$ cat src/rtl/demux1x8_collector.sv
// demux1x8_collector: scatters serial bits into an 8-bit word by slot index and hands it off via valid/ready; DEMUX_PARITY_EN adds out_parity.
module demux1x8_collector #(
  parameter int TIMEOUT = 16
) (
  input  logic       clk,
  input  logic       rst,
  input  logic       din,
  input  logic [2:0] sett,
  input  logic       in_valid,
  output logic       in_ready,
  output logic [7:0] data_out,
  output logic       out_valid,
  input  logic       out_ready,
  output logic [7:0] fill_map,
  output logic       dup_err,
  output logic       timeout
`ifdef DEMUX_PARITY_EN
  ,
  output logic       out_parity
`endif
);
  typedef enum logic [1:0] {IDLE, COLLECT, HOLD} state_t;
  state_t state;
  logic [7:0] cnt, wr_data, wr_fill;
  logic acc;
  assign in_ready = state != HOLD;
  assign acc = in_valid && in_ready;
  // fill_map is always zero in IDLE, so only data needs clearing on the first write
  always_comb begin
    wr_data = state == IDLE ? 8'h00 : data_out;
    wr_data[sett] = din;
    wr_fill = fill_map | (8'h01 << sett);
  end
  always_ff @(posedge clk) begin
    if (rst) begin
      state <= IDLE;
      data_out <= 8'h00;
      fill_map <= 8'h00;
      out_valid <= 1'b0;
      dup_err <= 1'b0;
      timeout <= 1'b0;
      cnt <= 8'h00;
`ifdef DEMUX_PARITY_EN
      out_parity <= 1'b0;
`endif
    end else begin
      dup_err <= 1'b0;
      timeout <= 1'b0;
      if (state == HOLD) begin
        if (out_ready) begin
          state <= IDLE;
          out_valid <= 1'b0;
          fill_map <= 8'h00;
        end
      end else if (acc) begin
        data_out <= wr_data;
        fill_map <= wr_fill;
        cnt <= 8'h00;
        dup_err <= fill_map[sett];
        state <= &wr_fill ? HOLD : COLLECT;
        out_valid <= &wr_fill;
`ifdef DEMUX_PARITY_EN
        if (&wr_fill) out_parity <= ^wr_data;
`endif
      end else if (state == COLLECT) begin
        if (cnt == 8'(TIMEOUT - 1)) begin
          state <= IDLE;
          fill_map <= 8'h00;
          data_out <= 8'h00;
          timeout <= 1'b1;
          cnt <= 8'h00;
        end else cnt <= cnt + 8'h01;
      end
    end
  end
endmodule

$ cat config.mk
export PLATFORM = ihp-sg13g2
export DESIGN_NAME = demux1x8_collector
export DESIGN_NICKNAME = d
export VERILOG_FILES = /design/src/rtl/demux1x8_collector.sv
export SDC_FILE = /design/constraint.sdc
export NUM_CORES = 1
export LEC_CHECK = 0
export BUFFER_PORTS_ARGS = -buffer_cell sg13g2_buf_2
export CORE_MARGIN = 22
export CORE_UTILIZATION = 57
export CTS_CLUSTER_SIZE = 7
export DETAILED_ROUTE_END_ITERATION = 12
export GPL_TIMING_DRIVEN = 1
export HOLD_SLACK_MARGIN = 0.12
export PLACE_DENSITY = 0.9
export SLEW_MARGIN = 20
export SYNTH_ARGS = -nofsm -noshare
export SYNTH_HDL_FRONTEND = slang
export SYNTH_SLANG_ARGS = --single-unit
$ cat constraint.sdc
create_clock -name clk -period 1.4 [get_ports clk]
set_clock_uncertainty 0.2 [all_clocks]
set_input_delay 0.28 -clock clk [delete_from_list [all_inputs] [get_ports clk]]
set_output_delay 0.28 -clock clk [all_outputs]
set_load 0.05 [all_outputs]
$ cat ihp-sg13g2_excerpts/config.mk
# From ihp-sg13g2/config.mk (excerpt)
# A value set with ?= is a default, which the design's own settings replace.
export DONT_USE_CELLS += \
sg13g2_lgcp_1 \
sg13g2_sighold \
sg13g2_slgcp_1 \
sg13g2_dfrbp_2
export MIN_ROUTING_LAYER    ?= Metal2
export MAX_ROUTING_LAYER    ?= Metal5
$ cat ihp-sg13g2_excerpts/tech.lef
# From ihp-sg13g2/lef/sg13g2_tech.lef (excerpt)
LAYER Metal2
  TYPE ROUTING ;
  DIRECTION VERTICAL ;
  PITCH 0.48 ;
  WIDTH 0.20 ;
END Metal2
LAYER Metal3
  TYPE ROUTING ;
  DIRECTION HORIZONTAL ;
  PITCH 0.42 ;
  WIDTH 0.20 ;
END Metal3
LAYER Metal4
  TYPE ROUTING ;
  DIRECTION VERTICAL ;
  PITCH 0.48 ;
  WIDTH 0.20 ;
END Metal4
LAYER Metal5
  TYPE ROUTING ;
  DIRECTION HORIZONTAL ;
  PITCH 0.42 ;
  WIDTH 0.20 ;
END Metal5
# From ihp-sg13g2/lef/sg13g2_stdcell.lef (excerpt)
SITE CoreSite
  CLASS CORE ;
  SIZE 0.48 BY 3.78 ;
END CoreSite
$ cat ihp-sg13g2_excerpts/setRC.tcl
# From ihp-sg13g2/setRC.tcl (excerpt)
# kohm/um and pF/um, for estimates until the routed wires are extracted.
set_layer_rc -layer Metal2 -resistance 2.53519E-03 -capacitance 1.69121E-04
set_layer_rc -layer Metal3 -resistance 1.54329E-03 -capacitance 1.82832E-04
set_layer_rc -layer Metal4 -resistance 6.31424E-04 -capacitance 1.66454E-04
set_layer_rc -layer Metal5 -resistance 6.84051E-04 -capacitance 8.57431E-05
set_wire_rc -signal -resistance 2.07259E-03 -capacitance 1.73072E-04
set_wire_rc -clock -resistance 2.48603E-03 -capacitance 1.44812E-04
$ cat ihp-sg13g2_excerpts/cells.lib
/* Excerpt of the cell library that the flow read, with its values unchanged. Cells: for some kinds
   of gate, the type with the most total area after synthesis of run 1. It also covers part of the
   worst setup path after layout of run 1. Delay tables are given for some arcs of that path, cut to
   the rows and columns near its slews and loads. The other tables are samples, cut to their first
   index points. Everything else is left out. */
/* ihp-sg13g2/lib/sg13g2_stdcell_typ_1p20V_25C.lib */
library (sg13g2_stdcell_typ_1p20V_25C) {
  delay_model : table_lookup;
  capacitive_load_unit (1,pf);
  leakage_power_unit : "1pW";
  time_unit : "1ns";
  voltage_unit : "1V";
  nom_temperature : 25;
  nom_voltage : 1.2;
  operating_conditions (sg13g2_stdcell_typ_1p20V_25C) {
    process : 1;
    temperature : 25;
    voltage : 1.2;
  }
  power_lut_template (POWER_7x7ds1) {
    variable_1 : input_transition_time;
    variable_2 : total_output_net_capacitance;
  }
  lu_table_template (TIMING_DELAY_7x7ds1) {
    variable_1 : input_net_transition;
    variable_2 : total_output_net_capacitance;
  }
  power_lut_template (passive_POWER_7x1ds1) {
    variable_1 : input_transition_time;
  }
  cell (sg13g2_a21oi_1) {
    area : 9.072;
    pin (Y) {
      direction : "output";
      function : "!((A1*A2)+B1)";
      timing () {
        related_pin : "A2";
        timing_sense : negative_unate;
        timing_type : combinational;
        cell_rise (TIMING_DELAY_7x7ds1) {
          index_1 ("0.0186, 0.0966");
          index_2 ("0.001, 0.0234, 0.039");
          values ( \
            "0.0549455, 0.186451, 0.276798", \
            "0.0831245, 0.219637, 0.310125" \
          );
        }
      }
    }
    pin (A1) {
      direction : "input";
      capacitance : 0.00301392;
    }
    pin (A2) {
      direction : "input";
      capacitance : 0.00304949;
    }
    pin (B1) {
      direction : "input";
      capacitance : 0.00287829;
    }
  }
  cell (sg13g2_and2_2) {
    area : 10.8864;
    pin (X) {
      direction : "output";
      function : "(A*B)";
      timing () {
        related_pin : "B";
        timing_sense : positive_unate;
        timing_type : combinational;
        cell_rise (TIMING_DELAY_7x7ds1) {
          index_1 ("0.0186, 0.0966");
          index_2 ("0.001, 0.0468");
          values ( \
            "0.0863817, 0.164218", \
            "0.119986, 0.198528" \
          );
        }
      }
    }
    pin (A) {
      direction : "input";
      capacitance : 0.00253864;
    }
    pin (B) {
      direction : "input";
      capacitance : 0.00255322;
    }
  }
  cell (sg13g2_buf_8) {
    area : 23.5872;
    cell_leakage_power : 692.69;
    pin (X) {
      direction : "output";
      function : "A";
    }
    pin (A) {
      direction : "input";
      capacitance : 0.00856578;
    }
  }
  cell (sg13g2_dfrbpq_1) {
    area : 48.9888;
    cell_leakage_power : 510.516;
    pin (Q) {
      direction : "output";
      function : "IQ";
    }
    pin (CLK) {
      direction : "input";
      capacitance : 0.00276968;
      internal_power () {
        rise_power (passive_POWER_7x1ds1) {
          index_1 ("0.0186, 0.0966");
          values ( \
            "0.0110468, 0.0106605" \
          );
        }
      }
    }
    pin (D) {
      direction : "input";
      capacitance : 0.00141962;
    }
    pin (RESET_B) {
      direction : "input";
      capacitance : 0.00508666;
    }
    ff (IQ,IQN) {
      clear : "RESET_B'";
      clocked_on : "CLK";
      next_state : "D";
    }
  }
  cell (sg13g2_dlygate4sd3_1) {
    area : 16.3296;
    pin (X) {
      direction : "output";
      function : "A";
      timing () {
        related_pin : "A";
        timing_sense : positive_unate;
        timing_type : combinational;
        cell_rise (TIMING_DELAY_7x7ds1) {
          index_1 ("0.0186, 0.0966");
          index_2 ("0.001, 0.0234, 0.039");
          values ( \
            "0.345051, 0.422955, 0.467798", \
            "0.385669, 0.463611, 0.508373" \
          );
        }
      }
    }
    pin (A) {
      direction : "input";
      capacitance : 0.00150175;
    }
  }
  cell (sg13g2_nand2_1) {
    area : 7.2576;
    cell_leakage_power : 81.2456;
    pin (Y) {
      direction : "output";
      function : "!(A*B)";
      internal_power () {
        related_pin : "B";
        rise_power (POWER_7x7ds1) {
          index_1 ("0.0186, 0.0966");
          index_2 ("0.001, 0.0234");
          values ( \
            "0.00191815, 0.00206323", \
            "0.00176814, 0.00192937" \
          );
        }
      }
    }
    pin (A) {
      direction : "input";
      capacitance : 0.00288593;
    }
    pin (B) {
      direction : "input";
      capacitance : 0.00297812;
    }
  }
  cell (sg13g2_nor2_1) {
    area : 7.2576;
    cell_leakage_power : 82.9235;
    pin (Y) {
      direction : "output";
      function : "!(A+B)";
    }
    pin (A) {
      direction : "input";
      capacitance : 0.00304068;
    }
    pin (B) {
      direction : "input";
      capacitance : 0.00291906;
    }
  }
  cell (sg13g2_o21ai_1) {
    area : 9.072;
    cell_leakage_power : 126.64;
    pin (Y) {
      direction : "output";
      function : "!((A1+A2)*B1)";
    }
    pin (A1) {
      direction : "input";
      capacitance : 0.00337155;
    }
    pin (A2) {
      direction : "input";
      capacitance : 0.0033406;
    }
    pin (B1) {
      direction : "input";
      capacitance : 0.00320963;
    }
  }
  cell (sg13g2_or4_1) {
    area : 14.5152;
    pin (X) {
      direction : "output";
      function : "(A+B+C+D)";
      timing () {
        related_pin : "C";
        timing_sense : positive_unate;
        timing_type : combinational;
        cell_fall (TIMING_DELAY_7x7ds1) {
          index_1 ("0.0966, 0.174");
          index_2 ("0.001, 0.0234");
          values ( \
            "0.191865, 0.279143", \
            "0.213231, 0.301363" \
          );
        }
      }
    }
    pin (A) {
      direction : "input";
      capacitance : 0.00258785;
    }
    pin (B) {
      direction : "input";
      capacitance : 0.00249715;
    }
    pin (C) {
      direction : "input";
      capacitance : 0.00246439;
    }
    pin (D) {
      direction : "input";
      capacitance : 0.00238229;
    }
  }
}
# Word level (Yosys, flattened, before mapping)
# Cells that the tools add are included.
dict set report word_totals {
  reg_bits 29
  latchBits 0
  mem_bits_rw 0
  romBits 0
  in_bits 8
  output_inout_bits 20
  word_cells 60
  memories 0
}
dict set report op_classes {
  add_sub_neg 1
  multipliers 0
  div 0
  n_lt_le_gt_ge 2
  eq_ne 5
  shifts 1
  mux 25
  bitwise_logic 4
  reduce_logical 15
}
# cell count
set op_table {}
lappend op_table {{$mux 8} 10}
lappend op_table {{$mux 2} 6}
lappend op_table {{$add 8x1->8 const B} 1}
lappend op_table {{$bwmux 8} 1}
lappend op_table {{$eq 8x4->1 const B} 1}
lappend op_table {{$or 8x8->8} 1}
lappend op_table {{$reduce_and 8->1} 1}
lappend op_table {{$shl 1x3->8 const A} 1}
lappend op_table {{$mux 1} 6}
lappend op_table {{$reduce_and 3->1} 2}
lappend op_table {{$reduce_bool 2->1} 3}
lappend op_table {{$reduce_bool 3->1} 2}
lappend op_table {{$lt 3x4->1 const B} 1}
lappend op_table {{$ne 2x2->1 const B} 2}
lappend op_table {{$reduce_and 2->1} 2}
lappend op_table {{$reduce_or 4->1} 1}
lappend op_table {{$bmux 1 s3} 1}
lappend op_table {{$demux 1 s3} 1}
lappend op_table {{$ge 3x1->1 const B} 1}
lappend op_table {{$not 1->1} 3}
lappend op_table {{$reduce_or 3->1} 1}
lappend op_table {{$eq 2x1->1 const B} 1}
lappend op_table {{$eq 2x2->1 const B} 1}
lappend op_table {{$logic_and 1x1->1} 2}
lappend op_table {{$logic_not 2->1} 1}

# Depth between registers and ports, before layout
# Gate-level depths: netlist of run 1.
dict set report depth {
  ltp_word 6
  mapped_depth 6
  mapped_depth_nobuf 5
}

# Worst setup path before layout of run 1
# Ideal clock, no wire load.
dict set report synth_path {
  kind {flip-flop to flip-flop}
  startpoint {register state[1]}
  endpoint {register data_out[7]}
  setup_time_ns 0.127
  arrival_ns 0.934
  required_time_ns 1.073
  slack_ns 0.138
  stages_incl_launch_ff 7
  path_buffers 1
  synth_period_minus_slack_ns 1.262
  path_cell_list {dfrbpq_1 > nor2b_1 > inv_1 > and4_1 > buf_2 > nand3_1 > o21ai_1}
}
dict set report synth_via {
  elab_chain_cells 4
  word_cells_on_any_way 12
  classes_between {eq/ne (3); mux (3); bitwise (1); reduce/logical (5)}
}
# item line_no
set synth_lines {}
lappend synth_lines {{start: declaration} 23} ;# state_t state;
lappend synth_lines {{start signal: assignment} 60} ;# state <= &wr_fill ? HOLD : COLLECT;
lappend synth_lines {{$ne 2x2->1 *} 26} ;# assign in_ready = state != HOLD;
lappend synth_lines {{via in_ready} 10} ;# output logic in_ready,
lappend synth_lines {{$logic_and 1x1->1 *} 27} ;# assign acc = in_valid && in_ready;
lappend synth_lines {{$reduce_bool 2->1 (no line)} -}
lappend synth_lines {{$reduce_and 3->1 (no line)} -}
lappend synth_lines {{end signal: assignment} 56} ;# data_out <= wr_data;
lappend synth_lines {{end: declaration} 11} ;# output logic [7:0] data_out,
# Mark *: on every way through the listed nets, which the timed path passes. The rest lies on a longest branch.
# A chain may end at the register's enable or synchronous reset.

# Worst setup path in the final report of run 1
dict set report layout_path {
  startpoint {input port in_valid}
  endpoint {register cnt[6]}
}
dict set report layout_via {
  elab_chain_cells 3
  word_cells_on_any_way 4
  classes_between {mux (1); reduce/logical (3)}
}
# item line_no
set layout_lines {}
lappend layout_lines {{start: declaration} 9} ;# input logic in_valid,
lappend layout_lines {{$logic_and 1x1->1 *} 27}
lappend layout_lines {{$reduce_bool 2->1 (no line)} -}
lappend layout_lines {{$reduce_and 2->1 (no line)} -}
lappend layout_lines {{end signal: assignment} 72} ;# end else cnt <= cnt + 8'h01;
lappend layout_lines {{end: declaration} 24} ;# logic [7:0] cnt, wr_data, wr_fill;
# Every way passes the cells marked *; elsewhere a longest branch is shown, timed or not.

# The excerpt's cells in the synthesized netlist of run 1
# cell count area_um2
set synth_cell_usage {}
lappend synth_cell_usage {dfrbpq_1 29 1420.7}
lappend synth_cell_usage {nand2_1 26 188.7}
lappend synth_cell_usage {o21ai_1 17 154.2}
lappend synth_cell_usage {buf_8 4 94.3}
lappend synth_cell_usage {nor2_1 13 94.3}
lappend synth_cell_usage {a21oi_1 9 81.6}
lappend synth_cell_usage {or4_1 2 29.0}
lappend synth_cell_usage {{types not in the excerpt (25)} 101 1095.6}
lappend synth_cell_usage {total 201 3158.6}

# Slew, load and delay along the final worst setup path of run 1
# Loads are pin plus wire capacitance. Wire resistance can move a delay away from a plain table lookup.
dict set report layout_path_start {
  kind {input port to flip-flop}
  port_arrival_ns 0.2800
}
# cell pins edges wire_delay_in_ns in_slew_ns output_load_pF cell_delay_ns out_arrival_ns
set layout_arcs {}
lappend layout_arcs {dlygate4sd3_1 A->X rise->rise 0.0000 0.0001 0.0036 0.3445 0.6245}
lappend layout_arcs {buf_2 A->X rise->rise 0.0000 0.0367 0.0327 0.1132 0.7378}
lappend layout_arcs {and2_2 B->X rise->rise 0.0004 0.0759 0.0202 0.1439 0.8821}
lappend layout_arcs {a21oi_1 B1->Y rise->fall 0.0001 0.0598 0.0161 0.0774 0.9595}
lappend layout_arcs {or4_1 C->X fall->fall 0.0002 0.1119 0.0038 0.2071 1.1668}
lappend layout_arcs {a21oi_1 A2->Y fall->rise 0.0000 0.0443 0.0039 0.0817 1.2485}
dict set report layout_capture {
  arrival_ns 1.2485
  required_time_ns 1.2881
  slack_ns 0.0396
}

==> results.py, run 1 <==
metrics = {
    "drt": {
        "via_count": 1622,
        "first_pass_iters": 4,
        "drc": 0,
        "vias_per_cell": 5.65,
        "initialDrtViolationCount": 94,
        "wl_per_cell_um": 21.2,
        "wirelength_um": 6070,
        "final_antenna_net_count": 0,
    },
    "synthesis": {
        "synth_cell_type_count": 32,
        "synth.cell_area_um2": 3160,
        "synth_cells": 201,
        "ys_seq_area_share_pct": 45.0,
        "synthTopCellsByArea": "dfrbpq_1 45%, nand2_1 6.0%, o21ai_1 4.9%",
        "ys_warn_count": 1,
        "synth.most_common_cell": "dfrbpq_1",
        "netlist.area_leader.share_pct": 45.0,
        "synth_top_area_cell": "dfrbpq_1",
        "ys_top_cells_by_count": "29 x dfrbpq_1, 26 x nand2_1, 17 x o21ai_1",
        "ys.flop_type": "dfrbpq_1",
        "syn_avg_cell_area_um2": 15.7,
        "ys_seq_elements": 29,
    },
    "clock_tree": {
        "cts-buffers-inserted": 9,
        "cts_tree": "done",
        "clockRootBuffer": "buf_4",
        "ctsHtreeMaxLevel": 3,
        "clk_latency_ns": 0.22,
        "clock_sinks": 29,
        "clockBufferDepth": 2,
        "clk_pin_slew_ns": 0.03,
    },
    "floorplanning": {
        "start_util_pct": 59.5,
        "rows": 19,
        "die-width_um": 118,
        "core_um2": 5310,
        "ios": 28,
        "die-height_um": 118,
        "die_area_um2": 14000,
        "taps": 0,
    },
    "grt": {
        "grt_pass1_wl_um": 9910,
        "grt_max_degree": 9,
        "antenna_found_initial": 0,
        "grt_use_total_pct": 6.33,
        "gr-total-overflow": 0,
        "grt_pass1_vias": 1621,
    },
    "sta": {
        "post-route-period-util_pct": 97.2,
        "hold_violations": 0,
        "worst_pin_slew_ns": 0.259,
        "max_freq_mhz": 735,
        "finalSetupViolations": 0,
        "relSlewSlack_pct": 89.7,
        "min_period_ns": 1.36,
        "rsz0062_at_grt": "no",
        "drv_slew": 0,
        "fanout_violations": 0,
        "final.setup.tns_ns": 0,
    },
    "worst_setup_path": {
        "path_buf_inv": 2,
        "crit_type": "input port to flip-flop",
        "crit_path_start_kind": "input port",
        "end_kind": "flip-flop",
        "worstSetupStartpoint": "in_valid",
        "regToRegStartpoint": "state[0]$_SDFFE_PP0P_",
        "cp_top_family": "buffers and inverters",
        "crit_required_ns": 1.29,
        "cpPeakStageDelay_ns": 0.34,
        "crit_path_max_fanout": 8,
        "cpMostUsedCell": "a21oi_1",
        "path_cells": "dlygate4sd3_1 > buf_2 > and2_2 > a21oi_1 > or4_1 > a21oi_1",
        "slowest_stage": "dlygate4sd3_1",
        "arrival_ns": 1.25,
    },
    "placement": {
        "port_buffers": 27,
        "place_hpwl_um": 4530,
        "gp_congestion": 0.515,
    },
    "final_layout": {
        "antenna_cells": 0,
        "drive_above_1_share_pct": 17.4,
        "area_growth_pct": 24.5,
        "fin_nets": 294,
    },
    "pwr": {
        "p_leak_nw": 107,
        "power_mw": 1.75,
        "power_density_nw_per_um2": 444,
        "peakVddDrop_mv": 9.60,
    },
    "hold_path": {
        "hp-start": "data_out[6]$_SDFFE_PP0P_",
        "hold_path.class": "flip-flop to flip-flop",
    },
    "run": {
        "maxCapViolations": 0,
    },
    "outcome": {
        "status": "finished clean",
    },
}
state kept, by name (all words and copies together) (netlist names):
name / count
data_out: 8
state: 2
out_valid: 1
fill_map: 8
dup_err: 1
timeout: 1
cnt: 8
path summary, 6_finish.rpt:
kind | end | slack [ns] | cells after the start
worst min-delay path | data_out[6]$_SDFFE_PP0P_ | 0.13 | 2
worst max register to register | data_out[2]$_SDFFE_PP0P_ | 0.07 | 6
worst max-delay path | cnt[6]$_SDFFE_PP0P_ | 0.04 | 6
worst min register to register | data_out[6]$_SDFFE_PP0P_ | 0.13 | 2
metrics by stage:
step	setup WS, ns	hold WS, ns	util, %	instances	cell area [µm²]
after floorplan	0.138	0.0931	-	229	3360
after global placement	0.102	0.0870	67.8	264	3600
after detailed placement	0.0652	0.0989	67.8	264	3600
after CTS	0.0147	0.128	73.4	285	3900
after global routing	0.00130	0.147	74.1	287	3930
final	0.0396	0.125	74.1	287	3930
layout by cell type, fill, tap and decap left out, drive strengths merged:
master,synthesis,layout
buf,12,58
dfrbpq,29,29
tiehi,1,29
nand2,28,28
o21ai,17,17
nor2,13,13
nor2b,13,13
inv,9,12
nand3,11,11
a21oi,10,10
dlygate4sd3,0,9
and2,8,8
a22oi,7,7
nor4,7,7
and4,6,6
nand2b,6,6
nor3,4,4
a221oi,4,4
nand4,3,3
xor2,3,3
or4,2,2
mux4,2,2
xnor2,2,2
and3,1,1
nand3b,1,1
or2,1,1
or3,1,1
layer usage:
metal	vias up	routed length (µm)	track usage (%)
Metal1	874	-	-
Metal2	728	3440	17.2
Metal3	20	2560	9.13
Metal4	0	71	0
Metal5	-	0	0
timing repair:
item	CTS	global route
endpoints found under the setup margin	1	11
setup buffers	0	2
hold buffers	9	0
endpoints found under the hold margin	9	0
resized for setup	1	5
pin swaps	0	1
tightest hold or removal path, cell delays in order, from the launching register on:
cell and delay, ns:
dfrbpq_1 0.18, nand2_1 0.04, o21ai_1 0.07
where the power goes:
part           switching [mW]  internal [mW]
registers              0.0104           1.14
logic                  0.0897         0.0593
clock network           0.208          0.241
area by class of cell:
type / count / area, µm²
Clock inverter: 3 / 16.3
Timing Repair Buffer: 58 / 586
Tie cell: 29 / 210
Sequential cell: 29 / 1420
Inverter: 9 / 49.0
Clock buffer: 9 / 131
Multi-Input combinational cell: 150 / 1520
Fill cell: 251 / 1380
logic make-up after synthesis:
kind of cell    Yosys count  share of synthesized area [%]
other cells               1                          0.230
buf+inv                  21                           7.24
xor+xnor                  5                           2.30
mux                       2                           2.41
simple gates            105                           30.7
compound gates           38                           12.2
flops                    29                           45.0
Power figures use the tool's default switching activity.
==> run 2: changes to the inputs <==
--- a/config.mk
+++ b/config.mk
@@ -13,6 +13,7 @@
 export GPL_TIMING_DRIVEN = 1
 export HOLD_SLACK_MARGIN = 0.12
 export PLACE_DENSITY = 0.9
+export REMOVE_ABC_BUFFERS = 1
 export SLEW_MARGIN = 20
 export SYNTH_ARGS = -nofsm -noshare
 export SYNTH_HDL_FRONTEND = slang
==> run 2 against run 1 <==
  * Worst setup slack improved by 0.061 ns
  * Clock power about the same
  * Power fell by 0.54%
  * Core utilization shrank 1.5 points
  * First-iteration DRC count increased by 64%
  * Via count decreased by 0.12%
  * Sequential share of layout area up 0.75 points
  * Global-route usage increased by 0.15 points
  * Non-clock buffer count down 4
  * Critical endpoint is now in_ready
==> results.py, run 2 (same netlist as run 1, synthesis figures left out) <==
metrics = {
    "outcome": {
        "status": "finished clean",
    },
    "grt": {
        "grt_pass1_wl_um": 10000,
        "gr-total-overflow": 0,
        "grt_use_total_pct": 6.48,
        "grt_pass1_vias": 1669,
        "grt_max_degree": 9,
        "antenna_found_initial": 0,
    },
    "sta": {
        "fanout_violations": 0,
        "postLayoutSetupSlackWorst_ns": 0.101,
        "hold_slack_ns": 0.119,
        "worst_pin_slew_ns": 0.246,
        "hold_violations": 0,
        "final.setup.tns_ns": 0,
        "min_period_ns": 1.30,
        "finalSetupViolations": 0,
        "relSlewSlack_pct": 90.2,
        "post-route-period-util_pct": 92.8,
        "drv_slew": 0,
        "rsz0062_at_grt": "no",
        "max_freq_mhz": 770,
    },
    "floorplanning": {
        "taps": 0,
        "rows": 19,
        "start_util_pct": 59.5,
        "ios": 28,
        "die-width_um": 118,
        "die_area_um2": 14000,
        "core_um2": 5310,
        "die-height_um": 118,
    },
    "worst_setup_path": {
        "crit_path_max_fanout": 7,
        "crit_type": "flip-flop to output port",
        "crit_required_ns": 0.92,
        "crit_path_start_kind": "flip-flop",
        "arrival_ns": 0.82,
        "end_kind": "output port",
    },
    "pwr": {
        "peakVddDrop_mv": 4.71,
        "power_mw": 1.74,
        "pwr-share-clk_pct": 25.7,
        "combPwrFrac_pct": 8.2,
        "p_leak_nw": 109,
        "p_int_mw": 1.43,
        "p_sw_share_pct": 17.4,
        "power_switching_uw": 303,
        "power_density_nw_per_um2": 451,
        "p_seq_share_pct": 66.1,
    },
    "drt": {
        "drc": 0,
        "final_antenna_net_count": 0,
        "first_pass_iters": 4,
        "wirelength_um": 5910,
        "initialDrtViolationCount": 154,
        "via_count": 1620,
        "vias_per_cell": 5.72,
        "wl_per_cell_um": 20.9,
    },
    "clock_tree": {
        "clockBufferDepth": 2,
        "clockRootBuffer": "buf_4",
        "cts-buffers-inserted": 9,
        "clk_pin_slew_ns": 0.04,
        "clock_sinks": 29,
        "clk_latency_ns": 0.22,
        "ctsHtreeMaxLevel": 3,
        "cts_tree": "done",
    },
    "final_layout": {
        "stdcell_count": 283,
        "area_growth_pct": 21.9,
        "regArea_um2": 1420,
        "final_common_cell": "buf_2",
        "multiInputGateArea_um2": 1510,
        "antenna_cells": 0,
        "largestRegisters": "cnt x8, data_out x8, fill_map x8",
        "fin_nets": 290,
        "drive_above_1_share_pct": 17.0,
        "fillers": 262,
        "mostFrequentLayoutCells": "31 x buf_2, 29 x dfrbpq_1, 29 x tiehi",
    },
    "placement": {
        "pre_cts_slack_ns": 0.0640,
        "gp_congestion": 0.523,
        "place_hpwl_um": 4500,
        "port_buffers": 27,
        "place_inst": 264,
    },
    "hold_path": {
        "hold_path.class": "flip-flop to flip-flop",
    },
    "run": {
        "maxCapViolations": 0,
    },
}
run 2: changes by cell type in the layout (fill, tap and decap cells not counted), sizes merged:
cell	delta
buf	-2
dlygate4sd3	-2
run 2: power groups by stage:
stage               Combinational [mW]  Clock, mW  Sequential [mW]
floorplan                       0.0686          0             1.17
global placement                 0.134          0             1.16
detailed placement               0.136          0             1.16
CTS                              0.141      0.456             1.15
global route                     0.157      0.493             1.15
finish                           0.143      0.446             1.15
run 2: area by class of cell:
cell class / instances / area share [%]
inverters: 9 / 1.27
clock buffers: 9 / 3.39
multi-input cells: 150 / 39.1
tie cells: 29 / 5.46
flip-flops and latches: 29 / 36.9
repair buffers: 54 / 13.5
clock inverters: 3 / 0.424
run 2: path summary, 6_finish.rpt:
check | depth (start not counted) | slack (ns) | from | end
setup reg to reg | 6 | 0.11 | cnt[4]$_SDFFE_PP0P_ | data_out[1]$_SDFFE_PP0P_
setup / recovery | 3 | 0.10 | state[0]$_SDFFE_PP0P_ | in_ready
hold / removal | 2 | 0.12 | data_out[0]$_SDFFE_PP0P_ | data_out[0]$_SDFFE_PP0P_
hold reg to reg | 2 | 0.12 | data_out[0]$_SDFFE_PP0P_ | data_out[0]$_SDFFE_PP0P_
run 2: metrics by stage:
stage | area, µm² | utilization [%]
after floorplan | 3180 | -
after global placement | 3590 | 67.5
after detailed placement | 3590 | 67.5
after CTS | 3850 | 72.5
after global routing | 3850 | 72.6
final | 3850 | 72.6
run 2: layer usage:
layer / track usage [%] / wire [µm] / part of all wire [%]
Metal4: 0 / 277 / 4.7
Metal3: 9.49 / 2550 / 43
Metal5: 0 / 0 / 0
Metal2: 17.5 / 3080 / 52
run 2: timing repair:
item / in CTS / in global routing
hold buffers: 7 / 0
resized for setup: 0 / 2
setup endpoints to repair: 0 / 9
endpoints found under the hold margin: 7 / 0
setup buffers: 0 / 0
run 2: critical path, cell delays in order (launching register included):
cell and delay, ns:
dfrbpq_1 0.23, nor2b_2 0.10, inv_1 0.10, buf_2 0.16
==> run 3: changes to the inputs <==
--- a/config.mk
+++ b/config.mk
@@ -5,14 +5,14 @@
 export SDC_FILE = /design/constraint.sdc
 export NUM_CORES = 1
 export LEC_CHECK = 0
-export BUFFER_PORTS_ARGS = -buffer_cell sg13g2_buf_2
 export CORE_MARGIN = 22
-export CORE_UTILIZATION = 57
+export CORE_UTILIZATION = 60
 export CTS_CLUSTER_SIZE = 7
 export DETAILED_ROUTE_END_ITERATION = 12
+export DONT_BUFFER_PORTS = 1
 export GPL_TIMING_DRIVEN = 1
 export HOLD_SLACK_MARGIN = 0.12
-export PLACE_DENSITY = 0.9
+export PLACE_DENSITY = 0.88
 export REMOVE_ABC_BUFFERS = 1
 export SLEW_MARGIN = 20
 export SYNTH_ARGS = -nofsm -noshare
==> run 3 against run 2 <==
  * The flow now finishes with violations (hold timing)
  * Worst setup slack worse by 0.013 ns
  * Power is 0.24% lower
  * Wire length is 8.6% higher
  * Core utilization is 0.51 points lower
  * Via count is 1.6% lower
  * Clock power hardly changed
==> results.py, run 3 (same netlist as run 1, synthesis figures left out) <==
metrics = {
    "outcome": {
        "violations": "hold timing",
        "status": "finished, violations left",
    },
    "floorplanning": {
        "die-height_um": 117,
        "taps": 0,
        "ios": 28,
        "rows": 19,
        "start_util_pct": 60.7,
        "die_area_um2": 13600,
        "die-width_um": 117,
        "core_um2": 5210,
    },
    "clock_tree": {
        "ctsHtreeMaxLevel": 3,
        "clockBufferDepth": 2,
        "cts-buffers-inserted": 9,
        "cts_tree": "done",
        "clk_pin_slew_ns": 0.04,
        "postCtsHoldBufs": 14,
        "clockRootBuffer": "buf_4",
        "clock_sinks": 29,
        "clk_latency_ns": 0.22,
    },
    "drt": {
        "metal4_length_um": 264,
        "first_pass_iters": 4,
        "wl_metal2_um": 3500,
        "dr_wl_metal3_um": 2650,
        "wl_per_cell_um": 24.6,
        "final_antenna_net_count": 0,
        "initialDrtViolationCount": 162,
        "drc": 0,
        "vias_per_cell": 6.11,
        "wirelength_um": 6420,
        "via_count": 1594,
    },
    "worst_setup_path": {
        "crit_path_max_fanout": 8,
        "path_cells": "dlygate4sd3_1 > inv_1 > nor2_2 > a21oi_2 > nor4_2",
        "crit_path_start_kind": "input port",
        "crit_type": "input port to flip-flop",
        "slowest_stage": "dlygate4sd3_1",
        "arrival_ns": 1.18,
        "crit_required_ns": 1.27,
        "end_kind": "flip-flop",
        "cpPeakStageDelay_ns": 0.42,
    },
    "hold_path": {
        "hold_path.class": "input port to flip-flop",
    },
    "final_layout": {
        "final_common_cell": "tiehi",
        "fin_nets": 268,
        "drive_above_1_share_pct": 10.3,
        "post-route-util_pct": 72.0,
        "largestRegisters": "cnt x8, data_out x8, fill_map x8",
        "stdcell_count": 261,
        "area_growth_pct": 18.7,
        "mostFrequentLayoutCells": "29 x tiehi, 28 x dfrbpq_1, 26 x nand2_1",
        "antenna_cells": 0,
    },
    "placement": {
        "gp_congestion": 0.504,
        "port_buffers": 0,
        "place_hpwl_um": 4340,
        "place_inst": 234,
    },
    "sta": {
        "post-route-period-util_pct": 93.8,
        "worst_pin_slew_ns": 0.255,
        "fanout_violations": 0,
        "min_period_ns": 1.31,
        "hold_violations": 5,
        "hold_slack_ns": -0.0358,
        "drv_slew": 0,
        "rsz0062_at_grt": "no",
        "finalSetupViolations": 0,
        "max_freq_mhz": 762,
        "relSlewSlack_pct": 89.8,
    },
    "grt": {
        "grt_use_total_pct": 6.75,
        "gr-total-overflow": 0,
        "grt_max_degree": 19,
        "antenna_found_initial": 0,
        "grt_pass1_wl_um": 10200,
        "grt_pass1_vias": 1585,
    },
    "pwr": {
        "power_density_nw_per_um2": 462,
        "peakVddDrop_mv": 8.12,
        "p_leak_nw": 112,
    },
    "run": {
        "maxCapViolations": 0,
    },
}
## run 3: final cells by class
type / instances / area (µm²)
Clock inverter: 3 / 16.3
Timing Repair Buffer: 32 / 372
Clock buffer: 9 / 131
Inverter: 9 / 49.0
Sequential cell: 29 / 1420
Multi-Input combinational cell: 150 / 1550
Tie cell: 29 / 210
Fill cell: 237 / 1460
## run 3: path summary, 6_finish.rpt
kind                             from                        to  slack [ns]  cells past startpoint
max                          in_valid  fill_map[4]$_SDFFE_PP0P_        0.09                      5
min                           sett[1]  fill_map[2]$_SDFFE_PP0P_       -0.04                      2
min reg2reg  fill_map[6]$_SDFFE_PP0P_  fill_map[6]$_SDFFE_PP0P_        0.13                      2
max reg2reg       cnt[0]$_SDFFE_PP0P_  data_out[4]$_SDFFE_PP0P_        0.09                      6
## run 3: timing repair
action / CTS / global route
resized for setup: 2 / 9
endpoints found under the setup margin: 1 / 14
setup buffers: 0 / 1
pin swaps: 0 / 1
hold endpoints to repair: 23 / 6
## run 3: stage by stage
stage          power, mW  setup slack (ns)  cell area, µm²  TNS, ns
4_1_cts             1.73            0.0273            3690        0
6_report            1.73            0.0873            3750        0
5_1_grt             1.78           0.00214            3750        0
3_5_place_dp        1.27            0.0634            3310        0
2_1_floorplan       1.24            -0.142            3180    -1.33
3_3_place_gp        1.26            0.0967            3310        0
## run 3: power breakdown
group | internal (mW) | switching [mW]
Combinational | 0.0575 | 0.0737
Sequential | 1.14 | 0.0166
Clock | 0.241 | 0.206
Total | 1.44 | 0.296
## run 3: layer usage
layer	vias to the layer above	global-route usage [%]	part of all wire, %
Metal5	-	0	0
Metal4	0	0	4.1
Metal3	53	9.86	41
Metal2	726	18.3	55
Metal1	815	-	-
## run 3: critical path: cells and delay by family
kind / cells / cell delay, ns
AO/OA/AOI/OAI: 1 / 0.10
buffers and inverters: 2 / 0.53
AND/OR/NAND/NOR: 2 / 0.27
